**src/rtl/mem_bus_ctrl.sv**
```systemverilog
// MEM-stage data bus controller: latches one load/store, runs the bus req/resp handshake.
// Optional WAIT timeout abort when MEM_BUS_TIMEOUT_EN is defined.
module mem_bus_ctrl #(
    parameter int TIMEOUT_CYCLES = 256,
    parameter int CNT_W          = 9
) (
    input  logic        clk,
    input  logic        rst,
    input  logic        req_valid,
    input  logic        req_wen,
    input  logic [63:0] req_addr,
    input  logic [63:0] req_wdata,
    input  logic [7:0]  req_wmask,
    output logic        stall,
    output logic        resp_valid,
    output logic [63:0] resp_rdata,
    output logic        resp_err,
    output logic        bus_req_valid,
    input  logic        bus_req_ready,
    output logic        bus_req_wen,
    output logic [63:0] bus_addr,
    output logic [63:0] bus_wdata,
    output logic [7:0]  bus_wstrb,
    input  logic        bus_resp_valid,
    input  logic [63:0] bus_resp_rdata,
    input  logic        bus_resp_err
);

    if ((1 << CNT_W) <= TIMEOUT_CYCLES) begin : g_bad_cfg
        $error("mem_bus_ctrl: CNT_W too narrow for TIMEOUT_CYCLES");
    end

    typedef enum logic [1:0] {S_IDLE, S_REQ, S_WAIT, S_DONE} state_e;

    state_e      state_q, state_d;
    logic        bus_req_valid_q, bus_req_valid_d;
    logic        wen_q, wen_d;
    logic [63:0] addr_q, addr_d;
    logic [63:0] wdata_q, wdata_d;
    logic [7:0]  wstrb_q, wstrb_d;
    logic        resp_valid_q, resp_valid_d;
    logic [63:0] resp_rdata_q, resp_rdata_d;
    logic        resp_err_q, resp_err_d;
    logic        flush_q, flush_d;
    logic        flushed;
`ifdef MEM_BUS_TIMEOUT_EN
    localparam logic [CNT_W-1:0] TO_LIM = CNT_W'(TIMEOUT_CYCLES);
    logic [CNT_W-1:0] cnt_q, cnt_d;
`endif

    always_comb begin
        state_d         = state_q;
        bus_req_valid_d = 1'b0;
        wen_d           = wen_q;
        addr_d          = addr_q;
        wdata_d         = wdata_q;
        wstrb_d         = wstrb_q;
        resp_valid_d    = 1'b0;
        resp_rdata_d    = resp_rdata_q;
        resp_err_d      = resp_err_q;
        flush_d         = flush_q;
        // A flushed access still completes on the bus but reports no completion.
        flushed         = flush_q | ~req_valid;
`ifdef MEM_BUS_TIMEOUT_EN
        cnt_d           = cnt_q;
`endif
        case (state_q)
            S_IDLE: begin
                if (req_valid) begin
                    wen_d   = req_wen;
                    addr_d  = {req_addr[63:3], 3'b000};
                    wdata_d = req_wdata << {req_addr[2:0], 3'b000};
                    wstrb_d = req_wen ? req_wmask : 8'h00;
                    flush_d = 1'b0;
                    if (req_wen && req_wmask == 8'h00) begin
                        state_d      = S_DONE;
                        resp_valid_d = 1'b1;
                        resp_rdata_d = '0;
                        resp_err_d   = 1'b0;
                    end else begin
                        state_d         = S_REQ;
                        bus_req_valid_d = 1'b1;
                    end
                end
            end
            S_REQ: begin
                flush_d = flushed;
                if (bus_req_ready) begin
                    state_d = S_WAIT;
`ifdef MEM_BUS_TIMEOUT_EN
                    cnt_d   = '0;
`endif
                end else begin
                    bus_req_valid_d = 1'b1;
                end
            end
            S_WAIT: begin
                flush_d = flushed;
                if (bus_resp_valid) begin
                    state_d      = S_DONE;
                    resp_valid_d = ~flushed;
                    resp_rdata_d = wen_q ? 64'h0 : bus_resp_rdata;
                    resp_err_d   = bus_resp_err;
                end
`ifdef MEM_BUS_TIMEOUT_EN
                else begin
                    cnt_d = cnt_q + 1'b1;
                    if (cnt_d == TO_LIM) begin
                        state_d      = S_DONE;
                        resp_valid_d = ~flushed;
                        resp_rdata_d = '0;
                        resp_err_d   = 1'b1;
                    end
                end
`endif
            end
            default: state_d = S_IDLE;
        endcase
    end

    always_ff @(posedge clk) begin
        if (rst) begin
            state_q         <= S_IDLE;
            bus_req_valid_q <= 1'b0;
            wen_q           <= 1'b0;
            addr_q          <= '0;
            wdata_q         <= '0;
            wstrb_q         <= '0;
            resp_valid_q    <= 1'b0;
            resp_rdata_q    <= '0;
            resp_err_q      <= 1'b0;
            flush_q         <= 1'b0;
`ifdef MEM_BUS_TIMEOUT_EN
            cnt_q           <= '0;
`endif
        end else begin
            state_q         <= state_d;
            bus_req_valid_q <= bus_req_valid_d;
            wen_q           <= wen_d;
            addr_q          <= addr_d;
            wdata_q         <= wdata_d;
            wstrb_q         <= wstrb_d;
            resp_valid_q    <= resp_valid_d;
            resp_rdata_q    <= resp_rdata_d;
            resp_err_q      <= resp_err_d;
            flush_q         <= flush_d;
`ifdef MEM_BUS_TIMEOUT_EN
            cnt_q           <= cnt_d;
`endif
        end
    end

    assign stall         = req_valid & (state_q != S_DONE);
    assign resp_valid    = resp_valid_q;
    assign resp_rdata    = resp_rdata_q;
    assign resp_err      = resp_err_q;
    assign bus_req_valid = bus_req_valid_q;
    assign bus_req_wen   = wen_q;
    assign bus_addr      = addr_q;
    assign bus_wdata     = wdata_q;
    assign bus_wstrb     = wstrb_q;

endmodule

```
**config.mk**
```make
export PLATFORM = asap7
export DESIGN_NAME = mem_bus_ctrl
export DESIGN_NICKNAME = d
export VERILOG_FILES = /design/src/rtl/mem_bus_ctrl.sv
export SDC_FILE = /design/constraint.sdc
export NUM_CORES = 1
export LEC_CHECK = 0
export BUFFER_PORTS_ARGS = -buffer_cell BUFx2_ASAP7_75t_R
export CAP_MARGIN = 25
export CORE_MARGIN = 1
export CORE_UTILIZATION = 45
export CORNER = BC
export CTS_CLUSTER_SIZE = 16
export DETAILED_ROUTE_END_ITERATION = 7
export PLACE_DENSITY = 0.73
export SLEW_MARGIN = 40
export SYNTH_ARGS = -nofsm -noshare
export SYNTH_HDL_FRONTEND = slang
export SYNTH_SLANG_ARGS = --single-unit
export TNS_END_PERCENT = 50
```
**constraint.sdc**
```tcl
# times in ps, capacitances in fF
create_clock -name clk -period 270 [get_ports clk]
set_clock_uncertainty 5 [all_clocks]
set_input_delay 54 -clock clk [delete_from_list [all_inputs] [get_ports clk]]
set_output_delay 54 -clock clk [all_outputs]
set_load 2 [all_outputs]
```
**asap7_excerpts/config.mk**
```make
# From asap7/config.mk (excerpt)
# The design's config.mk overrides what is set with ?=.
export DONT_USE_CELLS          = *x1p*_ASAP7* *xp*_ASAP7*
export DONT_USE_CELLS          += SDF* ICG*
export PLACE_DENSITY ?= 0.60
export MIN_ROUTING_LAYER       ?= M2
export MIN_CLK_ROUTING_LAYER   ?= M4
export MAX_ROUTING_LAYER       ?= M7
```
**asap7_excerpts/tech.lef**
```lef
# From asap7/lef/asap7_tech_1x_201209.lef (excerpt)
LAYER M2
  TYPE ROUTING ;
  DIRECTION HORIZONTAL ;
  WIDTH 0.018 ;
  PITCH 0.045 0.036 ;
END M2
LAYER M3
  TYPE ROUTING ;
  DIRECTION VERTICAL ;
  PITCH 0.036 ;
  WIDTH 0.018 ;
END M3
LAYER M4
  TYPE ROUTING ;
  DIRECTION HORIZONTAL ;
  PITCH 0.048 ;
  WIDTH 0.024 ;
END M4
LAYER M5
  TYPE ROUTING ;
  DIRECTION VERTICAL ;
  PITCH 0.048 ;
  WIDTH 0.024 ;
END M5
LAYER M6
  TYPE ROUTING ;
  DIRECTION HORIZONTAL ;
  PITCH 0.064 ;
  WIDTH 0.032 ;
END M6
LAYER M7
  TYPE ROUTING ;
  DIRECTION VERTICAL ;
  PITCH 0.064 ;
  WIDTH 0.032 ;
  TYPE ROUTING ;
  DIRECTION VERTICAL ;
END M7
# From asap7/lef/asap7sc7p5t_28_R_1x_220121a.lef (excerpt)
SITE asap7sc7p5t
  CLASS CORE ;
  SIZE 0.054 BY 0.270 ;
END asap7sc7p5t
```
**asap7_excerpts/setRC.tcl**
```tcl
# From asap7/setRC.tcl (excerpt)
# kohm/um and fF/um, for estimates until the routed wires are extracted.
set_layer_rc -layer M2 -resistance 4.62311E-02 -capacitance 1.84542E-01
set_layer_rc -layer M3 -resistance 3.63251E-02 -capacitance 1.53955E-01
set_layer_rc -layer M4 -resistance 2.03083E-02 -capacitance 1.89434E-01
set_layer_rc -layer M5 -resistance 1.93005E-02 -capacitance 1.71593E-01
set_layer_rc -layer M6 -resistance 1.18619E-02 -capacitance 1.76146E-01
set_layer_rc -layer M7 -resistance 1.25311E-02 -capacitance 1.47030E-01
set_wire_rc -signal -resistance 3.23151E-02 -capacitance 1.73323E-01
set_wire_rc -clock -resistance 5.13971E-02 -capacitance 1.44549E-01
```
**asap7_excerpts/cells.lib**
```liberty
/* Excerpt of the cell library that the flow read, with its values unchanged. Cells: for some kinds
   of gate, the type with the most total area after synthesis (run 1). It also covers part of the
   worst setup path after layout (run 1). Some of that path's arcs have their delay table, with only
   the index points near the path's slews and loads. Units and nominal conditions, the same in each
   file, are given once. Everything else is left out. */
/* asap7/lib/NLDM/asap7sc7p5t_INVBUF_RVT_FF_nldm_220122.lib.gz */
library (asap7sc7p5t_INVBUF_RVT_FF_nldm_211120) {
  delay_model : table_lookup;
  capacitive_load_unit (1,ff);
  leakage_power_unit : "1pW";
  time_unit : "1ps";
  voltage_unit : "1V";
  nom_temperature : 0;
  nom_voltage : 0.77;
  operating_conditions (PVT_0P77V_0C) {
    process : 1;
    temperature : 0;
    voltage : 0.77;
  }
  lu_table_template (delay_template_7x7_x1) {
    variable_1 : input_net_transition;
    variable_2 : total_output_net_capacitance;
  }
  cell (BUFx2_ASAP7_75t_R) {
    area : 0.0729;
    pin (Y) {
      direction : output;
      function : "A";
      timing () {
        related_pin : "A";
        timing_sense : positive_unate;
        timing_type : combinational;
        cell_rise (delay_template_7x7_x1) {
          index_1 ("5, 10, 20");
          index_2 ("2.88, 5.76, 11.52");
          values ( \
            "15.1458, 19.2469, 27.0069", \
            "16.6819, 20.7855, 28.5441", \
            "19.4002, 23.4934, 31.2509" \
          );
        }
      }
    }
    pin (A) {
      direction : input;
      capacitance : 0.577042;
      rise_capacitance : 0.577042;
      fall_capacitance : 0.576706;
    }
  }
  cell (BUFx3_ASAP7_75t_R) {
    area : 0.08748;
    pin (Y) {
      direction : output;
      function : "A";
      timing () {
        related_pin : "A";
        timing_sense : positive_unate;
        timing_type : combinational;
        cell_rise (delay_template_7x7_x1) {
          index_1 ("10, 20");
          index_2 ("2.88, 5.76, 11.52, 23.04");
          values ( \
            "14.7776, 17.6644, 22.9715, 33.2555", \
            "17.495, 20.3944, 25.6585, 35.9459" \
          );
        }
      }
    }
    pin (A) {
      direction : input;
      capacitance : 0.693513;
      rise_capacitance : 0.693366;
      fall_capacitance : 0.693513;
    }
  }
  cell (INVx1_ASAP7_75t_R) {
    area : 0.04374;
    leakage_power () {
      value : 32.6162;
    }
    pin (Y) {
      direction : output;
      function : "!A";
    }
    pin (A) {
      direction : input;
      capacitance : 0.683716;
      rise_capacitance : 0.683678;
      fall_capacitance : 0.683716;
    }
  }
}
/* asap7/lib/NLDM/asap7sc7p5t_OA_RVT_FF_nldm_211120.lib.gz */
library (asap7sc7p5t_OA_RVT_FF_nldm_211120) {
  cell (OA211x2_ASAP7_75t_R) {
    area : 0.11664;
    leakage_power () {
      value : 109.87;
    }
    pin (Y) {
      direction : output;
      function : "(A1 * B * C) + (A2 * B * C)";
    }
    pin (A1) {
      direction : input;
      capacitance : 0.541166;
      rise_capacitance : 0.536639;
      fall_capacitance : 0.541166;
    }
    pin (A2) {
      direction : input;
      capacitance : 0.570419;
      rise_capacitance : 0.570067;
      fall_capacitance : 0.570419;
    }
    pin (B) {
      direction : input;
      capacitance : 0.437017;
      rise_capacitance : 0.437017;
      fall_capacitance : 0.430291;
    }
    pin (C) {
      direction : input;
      capacitance : 0.447261;
      rise_capacitance : 0.447261;
      fall_capacitance : 0.439142;
    }
  }
}
/* asap7/lib/NLDM/asap7sc7p5t_SIMPLE_RVT_FF_nldm_211120.lib.gz */
library (asap7sc7p5t_SIMPLE_RVT_FF_nldm_250407) {
  lu_table_template (delay_template_7x7) {
    variable_1 : input_net_transition;
    variable_2 : total_output_net_capacitance;
  }
  cell (NOR2x1_ASAP7_75t_R) {
    area : 0.08748;
    pin (Y) {
      direction : output;
      function : "(!A * !B)";
      timing () {
        related_pin : "B";
        timing_sense : negative_unate;
        timing_type : combinational;
        cell_rise (delay_template_7x7) {
          index_1 ("20, 40");
          index_2 ("0.72, 1.44");
          values ( \
            "9.11875, 11.9025", \
            "11.4874, 15.1058" \
          );
        }
        cell_fall (delay_template_7x7) {
          index_1 ("10, 20");
          index_2 ("0.72, 1.44, 2.88");
          values ( \
            "7.09374, 9.07232, 12.5792", \
            "8.81029, 11.4265, 15.6103" \
          );
        }
      }
    }
    pin (A) {
      direction : input;
      capacitance : 1.08944;
      rise_capacitance : 1.05275;
      fall_capacitance : 1.08944;
    }
    pin (B) {
      direction : input;
      capacitance : 1.10419;
      rise_capacitance : 1.10419;
      fall_capacitance : 1.10223;
    }
  }
}
/* asap7/lib/NLDM/asap7sc7p5t_SEQ_RVT_FF_nldm_220123.lib */
library (asap7sc7p5t_SEQ_RVT_FF_nldm_220123) {
  lu_table_template (delay_template_7x7) {
    variable_1 : input_net_transition;
    variable_2 : total_output_net_capacitance;
  }
  cell (DFFHQNx1_ASAP7_75t_R) {
    area : 0.2916;
    leakage_power () {
      value : 150.698;
    }
    pin (QN) {
      direction : output;
      function : "IQN";
      timing () {
        related_pin : "CLK";
        timing_sense : non_unate;
        timing_type : rising_edge;
        cell_rise (delay_template_7x7) {
          index_1 ("10, 20, 40");
          index_2 ("1.44, 2.88, 5.76");
          values ( \
            "38.6193, 44.0722, 53.2093", \
            "41.225, 46.6707, 55.7888", \
            "44.9369, 50.3807, 59.4977" \
          );
        }
      }
    }
    pin (CLK) {
      direction : input;
      capacitance : 0.52201;
      rise_capacitance : 0.517449;
      fall_capacitance : 0.52201;
    }
    pin (D) {
      direction : input;
      capacitance : 0.62135;
      rise_capacitance : 0.62135;
      fall_capacitance : 0.619256;
    }
    ff (IQN,IQNN) {
      clocked_on : "CLK";
      next_state : "!D";
    }
  }
}
```
Word level (Yosys, flattened, before mapping)
Cells that the tools add are included.
{"block": "word_totals", "register_bits": 204, "out_inout_bits": 205, "wordCells": 57}
{"block": "op_classes", "n_eq_ne": 7, "n_shift": 1, "n_mux": 25, "bitwise": 4, "n_reduce_logical": 10}
{"operator": "two-way mux 64 bit", "n": 4}
{"operator": "one-hot mux 64 bit (2 select lines)", "n": 1}
{"operator": "<< shifter 64 x 6 -> 64 bit", "n": 1}
{"operator": "two-way mux 1 bit", "n": 10}
{"operator": "!= test 2 bit (second input constant)", "n": 5}
{"operator": "logical NOT 8 bit", "n": 1}
{"operator": "two-way mux 2 bit", "n": 4}
{"operator": "two-way mux 8 bit", "n": 1}
{"operator": "one-hot mux 1 bit (2 select lines)", "n": 4}
{"operator": "one-hot mux 2 bit (3 select lines)", "n": 1}
{"operator": "AND reduction 2 bit", "n": 2}
{"operator": "AND reduction 4 bit", "n": 1}
{"operator": "nonzero test 2 bit", "n": 2}
{"operator": "AND reduction 3 bit", "n": 1}
{"operator": "equality test 2 x 1 -> 1 bit (second input constant)", "n": 1}
{"operator": "equality test 2 bit (second input constant)", "n": 1}
{"operator": "logical NOT 2 bit", "n": 1}
{"operator": "NOT 1 bit", "n": 2}
{"operator": "OR reduction 2 bit", "n": 1}
{"operator": "AND 1 bit", "n": 1}
{"operator": "logical AND 1 bit", "n": 1}
{"operator": "OR 1 bit", "n": 1}

Logic depth before layout (Yosys ltp)
Gate-level depths: netlist (run 1).
{"block": "depth", "ltp_word": 5, "mapped_depth": 8, "mapped_depth_nobuf": 5}

Worst setup path before layout (run 1)
Ideal clock, no wire load.
{"block": "synth_path", "path_type": "input to register", "startpoint": "input port req_addr[0]", "endpoint": "register wdata_q[46] (netlist: bus_wdata[46])", "setup_ps": 15.2, "arrival_ps": 184.6, "setup_slack_ps": 65.2, "path_stages": 7, "path_buffers": 3, "path_cell_list": "BUFx3 -> INVx1 -> BUFx2 -> BUFx2 -> AO21x1 -> OAI21x1 -> OA211x2"}
{"block": "synth_via", "elab_chain_len": 1}
{"item": "start: declaration", "line_no": "11", "text": "input logic [63:0] req_addr,"}
{"item": "<< shifter 64 x 6 -> 64 bit", "line_no": "72", "text": "wdata_d = req_wdata << {req_addr[2:0], 3'b000};"}
{"item": "end signal: assignment", "line_no": "141", "text": "wdata_q <= wdata_d;"}
{"item": "end: declaration", "line_no": "39", "text": "logic [63:0] wdata_q, wdata_d;"}
No other way between the ends.
A chain may end at the register's enable or synchronous reset.

Worst setup path in the final report (run 1)
{"block": "layout_path", "startpoint": "register state_q[0]", "endpoint": "output port stall"}
{"block": "layout_via", "elab_chain_len": 2}
{"item": "start: declaration", "line_no": "35", "text": "state_e state_q, state_d;"}
{"item": "start signal: assignment", "line_no": "137", "text": "state_q <= state_d;"}
{"item": "!= test 2 bit", "line_no": "153", "text": "assign stall = req_valid & (state_q != S_DONE);"}
{"item": "AND 1 bit", "line_no": "153"}
{"item": "end: declaration", "line_no": "14", "text": "output logic stall,"}
No other way between the ends.

Cells and area after synthesis (run 1), for the excerpt's cell types
{"cell_type": "DFFHQNx1", "n": 204, "total_area_um2": 59.486}
{"cell_type": "OA211x2", "n": 89, "total_area_um2": 10.381}
{"cell_type": "INVx1", "n": 226, "total_area_um2": 9.885}
{"cell_type": "NOR2x1", "n": 87, "total_area_um2": 7.611}
{"cell_type": "BUFx2", "n": 88, "total_area_um2": 6.415}
{"cell_type": "BUFx3", "n": 9, "total_area_um2": 0.787}
{"cell_type": "types not in the excerpt (25)", "n": 560, "total_area_um2": 56.920}
{"cell_type": "all cells", "n": 1263, "total_area_um2": 151.486}

Slew, load and delay along the final worst setup path (run 1)
Loads are pin plus wire capacitance. Wire resistance can move a delay away from a plain table lookup.
{"block": "layout_path_start", "path_type": "register to output", "launch_clock_arrival_ps": 71.1}
{"cell_type": "DFFHQNx1", "arc": "CLK -> QN", "edge_in_out": "rise -> rise", "input_wire_delay_ps": 0.0, "input_slew_ps": 11.2, "load_fF": 1.84, "arc_delay_ps": 40.4, "out_arrival_ps": 111.5}
{"cell_type": "BUFx3", "arc": "A -> Y", "edge_in_out": "rise -> rise", "input_wire_delay_ps": 0.1, "input_slew_ps": 19.9, "load_fF": 7.15, "arc_delay_ps": 21.3, "out_arrival_ps": 132.9}
{"cell_type": "NOR2x1", "arc": "B -> Y", "edge_in_out": "rise -> fall", "input_wire_delay_ps": 0.8, "input_slew_ps": 18.4, "load_fF": 1.82, "arc_delay_ps": 12.1, "out_arrival_ps": 145.8}
{"cell_type": "NOR2x1", "arc": "B -> Y", "edge_in_out": "fall -> rise", "input_wire_delay_ps": 0.1, "input_slew_ps": 21.2, "load_fF": 0.67, "arc_delay_ps": 9.1, "out_arrival_ps": 155.0}
{"cell_type": "BUFx2", "arc": "A -> Y", "edge_in_out": "rise -> rise", "input_wire_delay_ps": 0.0, "input_slew_ps": 11.5, "load_fF": 3.04, "arc_delay_ps": 17.0, "out_arrival_ps": 172.0}
{"block": "layout_path_end", "arrival_ps": 172.8, "t_required_ps": 211.0, "setup_slack_ps": 38.2}

==> results of run 1 <==
-- area by class of cell --
| type | count | area [um2] | share of cell area (%) |
|---|---|---|---|
| clock buffer | 38 | 5.39 | 2.83 |
| clock inverter | 3 | 0.219 | 0.115 |
| inverter | 227 | 9.96 | 5.22 |
| multi-input combinational | 727 | 73.8 | 38.7 |
| sequential | 204 | 59.5 | 31.2 |
| tap | 134 | 3.91 | 2.05 |
| tie | 3 | 0.131 | 0.0688 |
| timing repair buffer | 498 | 37.8 | 19.8 |
-- power by group through the flow --
stage               Clock, uW  Combinational, uW  Sequential (uW)
floorplan                   0                459             1300
global placement            0                642             1300
detailed placement          0                644             1300
CTS                       911                668             1270
global route              949                699             1270
finish                    899                670             1270
-- metal layers --
metal	track usage [%]	wire length, um	vias to the layer above
M1	-	-	4978
M2	26.3	1460	6539
M3	22.1	1820	962
M4	4.26	574	237
M5	3.86	258	0
M6	0	0	0
M7	0	0	-
-- cells in the mapped netlist (all sizes together) (11+ instances only) --
master / n
AO221: 15
BUF: 104
OA211: 89
AO21: 112
AO22: 16
AND2: 68
OR2: 63
OR3: 11
AOI211: 16
DFFHQN: 204
INV: 227
AOI21: 47
NOR2: 87
OA21: 51
NAND2: 34
AND3: 79
-- state kept, by name (all words and copies together), names as in the netlist --
register / count
state_q: 2
resp_valid: 1
bus_req_wen: 1
resp_err: 1
bus_wdata: 64
resp_rdata: 64
bus_addr: 61
bus_req_valid: 1
flush_q: 1
bus_wstrb: 8
-- worst paths after layout --
path                                    start             end  slack [ps]  cells past startpoint
worst max-delay path               state_q[0]           stall          38                      4
worst min-delay path             req_wdata[2]    bus_wdata[2]           4                      3
worst max register to register     state_q[1]  resp_rdata[53]          42                      5
worst min register to register  bus_wdata[50]   bus_wdata[50]          40                      2
-- per-stage QoR --
| stage | util (%) | power (uW) | cells | hold WS (ps) | area (um2) |
|---|---|---|---|---|---|
| 6_report | 57.6 | 2840 | 1834 | 3.65 | 191 |
| 5_1_grt | 57.6 | 2920 | 1834 | 0.742 | 191 |
| 4_1_cts | 57.4 | 2850 | 1832 | 0.269 | 190 |
| 3_5_place_dp | 54.3 | 1950 | 1726 | 40.2 | 180 |
| 3_3_place_gp | 54.3 | 1950 | 1726 | 40.3 | 180 |
| 2_1_floorplan | - | 1760 | 1265 | 38.9 | 152 |
-- critical path, stage by stage, from the launching register on --
cell and delay [ps]:
DFFHQNx1 40, BUFx3 21, NOR2x1 12, NOR2x1 9, BUFx2 17
-- repair_timing --
item / in CTS / in global routing
hold endpoints to repair: 65 / 0
hold buffers: 65 / 0
endpoints found under the setup margin: 0 / 0
-- cell usage in the layout (no fill, tap or decap), types with 8 or more instances in the layout --
| cell type | count |
|---|---|
| NOR2x1 | 87 |
| OA211x2 | 89 |
| AOI21x1 | 47 |
| OR2x2 | 63 |
| BUFx8 | 22 |
| AOI211x1 | 16 |
| DFFHQNx1 | 204 |
| AO221x1 | 15 |
| AND2x2 | 68 |
| NAND2x1 | 34 |
| OA22x2 | 8 |
| AND3x1 | 78 |
| OAI22x1 | 9 |
| OAI21x1 | 8 |
| BUFx2 | 482 |
| BUFx3 | 11 |
| BUFx6f | 12 |
| OR3x1 | 10 |
| OA21x2 | 51 |
| AO21x1 | 61 |
| INVx1 | 225 |
| AO21x2 | 51 |
| AO22x1 | 16 |
-- cell families after synthesis --
group	count (synthesis)	share of synthesized area (%)
AO/OA/AOI/OAI	379	28.4
other	1	0.0289
flip-flops	204	39.3
AND/OR/NAND/NOR	348	20.3
buffers and inverters	331	12.0
==> run_results.csv, run 1 <==
group,metric,value,unit
status,status,"completed",
logic_synthesis,syn_area,151,um2
timing,setup_violations,0,
timing,tns,0,ps
logic_synthesis,ys_seq_area_share,39.3,%
logic_synthesis,synth_top_area_share,39.3,%
die,placementRows,67,
clocking,cts_root_buffer,"BUFx4",
layout,diodes,0,
timing,rsz0062_at_grt,"no",
drt,drtPass1Iterations,6,
layout,nets,1893,
global_routing,grt_pass1_wl,6210,um
power,seqPwrFrac,44.7,%
layout,syn_to_final_growth,25.9,%
timing,final-hold-violation-count,0,
die,dieHeight,20.3,um
drt,routed_wl,4120,um
power,clkPwrFrac,31.7,%
worst_setup_path,crit_type,"flop to output port",
logic_synthesis,yosysWarningCount,1,
clocking,numClockSinks,204,
power,ir_worst_vdd,4.01,mV
timing,relSlewSlack,62.5,%
clocking,numCtsBuffers,25,
layout,drive_gt1_share,51.4,%
timing,setup_slack,38.2,ps
power,switching_share,27.4,%
power,p_int,2060,uW
global_routing,overflow,0,
drt,drc,0,
logic_synthesis,yosysTopAreaCell,"DFFHQNx1",
drt,via_per_inst,6.93,
worst_hold_path,hp-class,"input port to flop",
die,initial_utilization,45.7,%
die,die_area,414,um2
placed_design,pre_cts_ws,31.6,ps
logic_synthesis,synth_area_leaders,"DFFHQNx1, OA211x2, INVx1",
worst_setup_path,cp_max_fo,9,
clocking,cts_setup_buffers,0,
timing,maxSlewViolCount,0,
die,core,331,um2
die,die_x,20.3,um
power,power.switching,777,uW
worst_setup_path,worstPathArrival,173,ps
power,combPwrFrac,23.6,%
worst_setup_path,start_kind,"flop",
logic_synthesis,synthCells,1263,
timing,worst_slew_pin_slew,120,ps
global_routing,track_usage,11.5,%
drt,drtAntennaViolNets,0,
placed_design,place.gp.congestion,0.576,
clocking,clk_latency,71,ps
drt,drt_iter0_drc,251,
power,power_density,14900,nW/um2
drt,wire_per_inst,2.25,um
logic_synthesis,syn_area_per_cell,0.120,um2
logic_synthesis,ys_types,31,
timing,fin_crit,232,ps
worst_setup_path,required,211,ps
placed_design,dpl.hpwl,3040,um
drt,num_vias,12700,
die,ioPinCount,412,
clocking,path_clk_slew,12,ps
placed_design,port_buffers,408,
timing,fmax,4.31,GHz
layout,fillers,1733,
timing,period_share,85.8,%
logic_synthesis,synth_top_flop_cell,"DFFHQNx1",
clocking,cts_resized,0,
flow_run,cap_violations,0,
clocking,cts_tree,"done",
clocking,h-tree-depth,1,
worst_setup_path,end_kind,"output port",
logic_synthesis,synth_seq_cells,204,
clocking,cts_buffer_depth,3,
global_routing,grt_max_degree,116,
global_routing,grt_pass1_vias,11900,
power,cellLeakagePower,0.120,uW
logic_synthesis,async_reset_ff_share,0,%
No activity file was read; power rests on OpenSTA's default activity.
==> run 2, diff against run 1 <==
Settings changed: RECOVER_POWER set to 100, TNS_END_PERCENT 50 to 1.
==> run 2 against run 1 <==
Worst setup slack lost 14 ps. Critical path depth grew 1. Clock-buffer cell count is the same. Design area shrank 0.13%. Register-to-register slack lost 18 ps. Final cell count is the same. Non-clock buffer count is the same. First-iteration DRC count is the same. Via count is essentially flat. Hold slack is essentially flat. Sequential share of layout area is essentially flat. Power is essentially flat. Largest power group unchanged. Highest routed layer unchanged.
==> run_results.csv, run 2 (same netlist as run 1, synthesis figures left out) <==
group,metric,value,unit
status,status,"completed",
power,seqPwrFrac,44.7,%
timing,relSlewSlack,50.3,%
layout,drive_gt1_share,51.4,%
drt,via_per_inst,6.93,
die,ioPinCount,412,
timing,rsz0062_at_grt,"no",
clocking,cts_buffer_depth,3,
placed_design,port_buffers,408,
clocking,numCtsBuffers,25,
layout,final_cell_mix,"BUFx2, INVx1, DFFHQNx1",
clocking,cts_root_buffer,"BUFx4",
drt,drt_iter0_drc,251,
worst_hold_path,hp-class,"input port to flop",
global_routing,track_usage,11.5,%
clocking,cts_tree,"done",
power,cellLeakagePower,0.120,uW
worst_setup_path,end_kind,"flop",
global_routing,grt_pass1_wl,6210,um
die,die_x,20.3,um
clocking,numClockSinks,204,
layout,ff_latch_area,59.5,um2
layout,fillers,1732,
worst_setup_path,worstPathArrival,309,ps
power,switching_share,27.4,%
timing,worst_slew_pin_slew,159,ps
placed_design,place.gp.congestion,0.576,
timing,fin_crit,246,ps
layout,multi_input_area,73.8,um2
drt,drc,0,
drt,wl_m2,1460,um
timing,tns,0,ps
die,placementRows,67,
power,ir_worst_vdd,4.01,mV
worst_setup_path,crit_type,"flop to flop",
power,clkPwrFrac,31.7,%
layout,layout_commonest_cell,"BUFx2",
placed_design,dpl.hpwl,3040,um
drt,dr_wl_m4,573,um
timing,period_share,91.1,%
die,die_area,414,um2
power,p_int,2060,uW
global_routing,overflow,0,
drt,wire_per_inst,2.25,um
drt,wl_m3,1820,um
die,initial_utilization,45.7,%
layout,instances_no_fill,1834,
clocking,clk_latency,71,ps
global_routing,grt_pass1_vias,11900,
drt,drtPass1Iterations,6,
power,combPwrFrac,23.6,%
timing,final-hold-violation-count,0,
global_routing,grt_max_degree,116,
clocking,h-tree-depth,1,
die,core,331,um2
worst_setup_path,worst-path-buf-inv,1,
worst_setup_path,slowest_delay,55,ps
worst_setup_path,cp_cell_sequence,"AND3x4 -> BUFx3 -> OA21x2 -> OAI21x1 -> OA211x2",
layout,diodes,0,
drt,num_vias,12700,
worst_setup_path,required,333,ps
flow_run,cap_violations,0,
worst_setup_path,start_kind,"flop",
timing,maxSlewViolCount,0,
drt,drtAntennaViolNets,0,
timing,fmax,4.07,GHz
timing,setup_violations,0,
power,power.switching,777,uW
layout,syn_to_final_growth,25.7,%
clocking,path_clk_slew,12,ps
worst_setup_path,cp_top_family,"compound AO/OA/AOI/OAI gates",
worst_setup_path,slowest_stage,"DFFHQNx1",
die,dieHeight,20.3,um
drt,routed_wl,4120,um
worst_setup_path,cp_max_fo,70,
power,power_density,14900,nW/um2
placed_design,dp_cells,1726,
layout,nets,1893,
-- run 2: cell count changes in the layout (fill, tap and decap cells not counted) --
cell	previous run	this run
BUFx2	482	486
BUFx3	11	10
OR3x1	10	11
OR3x2	1	0
BUFx6f	12	9
-- run 2: path summary, 6_finish.rpt --
check,start,depth (start not counted),slack (ps),endpoint
worst max-delay path,state_q[1],5,24,bus_wdata[45]
worst min register to register,bus_wdata[50],2,40,bus_wdata[50]
worst min-delay path,req_wdata[2],3,4,bus_wdata[2]
worst max register to register,state_q[1],5,24,bus_wdata[45]
-- run 2: power groups by stage --
stage | logic, uW | registers [uW] | clock network [uW]
6_report | 669 | 1270 | 899
5_1_grt | 697 | 1270 | 949
4_1_cts | 668 | 1270 | 911
3_5_place_dp | 644 | 1300 | 0
3_3_place_gp | 642 | 1300 | 0
2_1_floorplan | 459 | 1300 | 0
-- run 2: timing repair --
action                    CTS  global route
gates resized for setup     0             0
setup buffers               0             0
hold endpoints to repair   65             0
hold buffers               65             0
-- run 2: per-stage QoR --
| stage | area (um2) | hold WS, ps | power, uW | util [%] | setup slack, ps |
|---|---|---|---|---|---|
| global route | 190 | 0.742 | 2920 | 57.5 | 19.5 |
| finish | 190 | 3.65 | 2840 | 57.5 | 24.1 |
| detailed placement | 180 | 40.2 | 1950 | 54.3 | 31.6 |
| global placement | 180 | 40.3 | 1950 | 54.3 | 34.1 |
| CTS | 190 | 0.269 | 2850 | 57.4 | 36.0 |
| floorplan | 152 | 38.9 | 1760 | - | 65.2 |
-- run 2: metal layers --
layer | track usage, % | up-vias | share of wire, %
M1 | - | 4978 | -
M2 | 26.3 | 6538 | 35
M3 | 22.1 | 959 | 44
M4 | 4.26 | 237 | 14
M5 | 3.86 | 0 | 6.3
M6 | 0 | 0 | 0
M7 | 0 | - | 0
-- run 2: cell type report --
cell class	count	area share, %
Inverter	227	5.23
Tie cell	3	0.0689
Multi-Input combinational cell	727	38.7
Clock buffer	38	2.83
Sequential cell	204	31.2
Clock inverter	3	0.115
Timing Repair Buffer	498	19.7
Tap cell	134	2.05
-- run 2: worst register-to-register path, delay by kind of cell, from the launching register on --
| family | cells | stage delay, ps |
|---|---|---|
| and+or+nand+nor | 1 | 36 |
| AOI/OAI and AO/OA | 3 | 92 |
| DFF | 1 | 55 |
| buffers and inverters | 1 | 55 |
==> run 3, diff against run 2 <==
Settings changed: BUFFER_PORTS_ARGS -buffer_cell BUFx2_ASAP7_75t_R to not set, CORE_UTILIZATION 45 to 25, DONT_BUFFER_PORTS set to 1, PLACE_DENSITY 0.73 to not set.
==> run 3 against run 2 <==
Non-clock buffer count decreased by 377. Fmax decreased by 2.2%. Register-to-register slack got worse by 5 ps. Critical path depth increased by 1. Largest cell class unchanged. Highest routed layer unchanged.
==> run_results.csv, run 3 (same netlist as run 1, synthesis figures left out) <==
group,metric,value,unit
timing,tns,0,ps
clocking,cts_buffer_depth,3,
timing,final-hold-violation-count,0,
die,initial_utilization,25.4,%
worst_setup_path,crit_cells,6,
power,cellLeakagePower,0.101,uW
clocking,h-tree-depth,1,
die,dieHeight,26.6,um
timing,fin_crit,251,ps
status,status,"completed",
clocking,cts_tree,"done",
placed_design,post_dp_cell_area,151,um2
worst_hold_path,hold-path-cell-count,2,
worst_setup_path,rr_startpoint,"state_q[1]",
layout,fillers,2550,
worst_setup_path,slowest_stage,"DFFHQNx1",
clocking,path_clk_slew,11,ps
drt,routed_wl,4470,um
layout,nets,1507,
worst_setup_path,worst-path-buf-inv,1,
global_routing,track_usage,7.13,%
layout,drive_gt1_share,36.4,%
drt,wire_per_inst,3.02,um
worst_setup_path,ff2ff_path_depth,6,
drt,num_vias,11200,
die,placementRows,90,
drt,drtPass1Iterations,4,
layout,diodes,0,
timing,relSlewSlack,39.0,%
clocking,cts_setup_buffers,0,
timing,setup_violations,0,
placed_design,port_buffers,0,
drt,via_per_inst,7.55,
timing,rsz0062_at_grt,"no",
die,core,597,um2
worst_setup_path,cp_top_family,"simple AND/OR/NAND/NOR gates",
worst_hold_path,holdCritStartpoint,"req_addr[0]",
global_routing,grt_max_degree,116,
placed_design,dpl.hpwl,3210,um
layout,finalInstanceArea,163,um2
layout,layout_commonest_cell,"INVx1",
worst_setup_path,critPathLaunch,"state_q[1]",
timing,maxSlewViolCount,0,
worst_setup_path,slowest_delay,54,ps
global_routing,grt_pass1_wl,6270,um
power,p_total,2750,uW
power,power_density,16800,nW/um2
clocking,numCtsBuffers,16,
worst_setup_path,crit_type,"flop to flop",
worst_setup_path,start_kind,"flop",
worst_hold_path,hp-class,"input port to flop",
drt,drc,0,
drt,drt_iter0_drc,254,
worst_setup_path,cp_cell_sequence,"AND3x1 -> AND3x1 -> AO21x1 -> BUFx6f -> AND3x1 -> AO21x2",
flow_run,cap_violations,0,
global_routing,grt_pass1_vias,10100,
worst_setup_path,path_common_cell,"AND3x1",
die,ioPinCount,412,
placed_design,place.gp.congestion,0.571,
timing,period_share,93.1,%
power,ir_worst_vdd,4.76,mV
timing,fmax,3.98,GHz
die,die_area,708,um2
layout,finalCoreUtilization,27.4,%
global_routing,overflow,0,
worst_setup_path,end_kind,"flop",
worst_setup_path,required,318,ps
drt,drtAntennaViolNets,0,
clocking,clk_latency,64,ps
worst_setup_path,worstPathArrival,300,ps
clocking,numClockSinks,204,
worst_setup_path,cp_max_fo,46,
timing,worst_slew_pin_slew,195,ps
clocking,cts_root_buffer,"BUFx8",
die,die_x,26.6,um
layout,syn_to_final_growth,7.83,%
layout,final_cell_mix,"INVx1, DFFHQNx1, BUFx2",
## run 3: cell count changes in the layout (fill, tap and decap cells not counted), moves of 3 or more
| cell | previous run | this run |
|---|---|---|
| BUFx16f | 2 | 14 |
| BUFx2 | 486 | 107 |
| BUFx3 | 10 | 7 |
| BUFx4 | 3 | 0 |
| BUFx4f | 3 | 0 |
| BUFx8 | 22 | 3 |
| INVx3 | 3 | 0 |
## run 3: worst paths after layout
| path | end | slack [ps] |
|---|---|---|
| setup / recovery | resp_rdata[58] | 19 |
| hold reg to reg | bus_wdata[52] | 41 |
| hold / removal | bus_wdata[56] | 3 |
| setup reg to reg | resp_rdata[58] | 19 |
## run 3: metal layers
layer | routed length [um] | part of all wire, % | track usage, % | up-vias
M1 | - | - | - | 4193
M2 | 1540 | 34 | 14.8 | 5829
M3 | 1870 | 42 | 13.1 | 908
M4 | 759 | 17 | 4.87 | 256
M5 | 293 | 6.6 | 2.49 | 0
M6 | 0 | 0 | 0 | 0
M7 | 0 | 0 | 0 | -
## run 3: area by class of cell
type / instances / area (um2) / share of cell area [%]
Clock buffer: 19 / 5.32 / 3.26
Multi-Input combinational cell: 727 / 73.7 / 45.1
Sequential cell: 204 / 59.5 / 36.4
Inverter: 227 / 9.96 / 6.10
Timing Repair Buffer: 121 / 9.51 / 5.82
Tap cell: 180 / 5.25 / 3.21
Tie cell: 3 / 0.131 / 0.0803
## run 3: what timing repair did
action                                  in CTS  in global routing
gates resized for setup                      0                  0
hold endpoints to repair                    87                  0
hold buffers                               100                  0
endpoints found under the setup margin       0                  0
## run 3: power by group
group          leakage (uW)  internal [uW]  switching [uW]
Sequential           0.0333           1240            27.5
Combinational        0.0623            223             282
Clock               0.00529            551             424
## run 3: through the flow
step                      hold slack [ps]  worst slack (ps)  std cells
after floorplan                      38.9              65.2       1265
after global placement               40.3              43.6       1362
after detailed placement             40.3              39.9       1362
after CTS                          0.0845              35.7       1481
after global routing                 1.00              12.9       1481
final                                3.14              18.7       1481
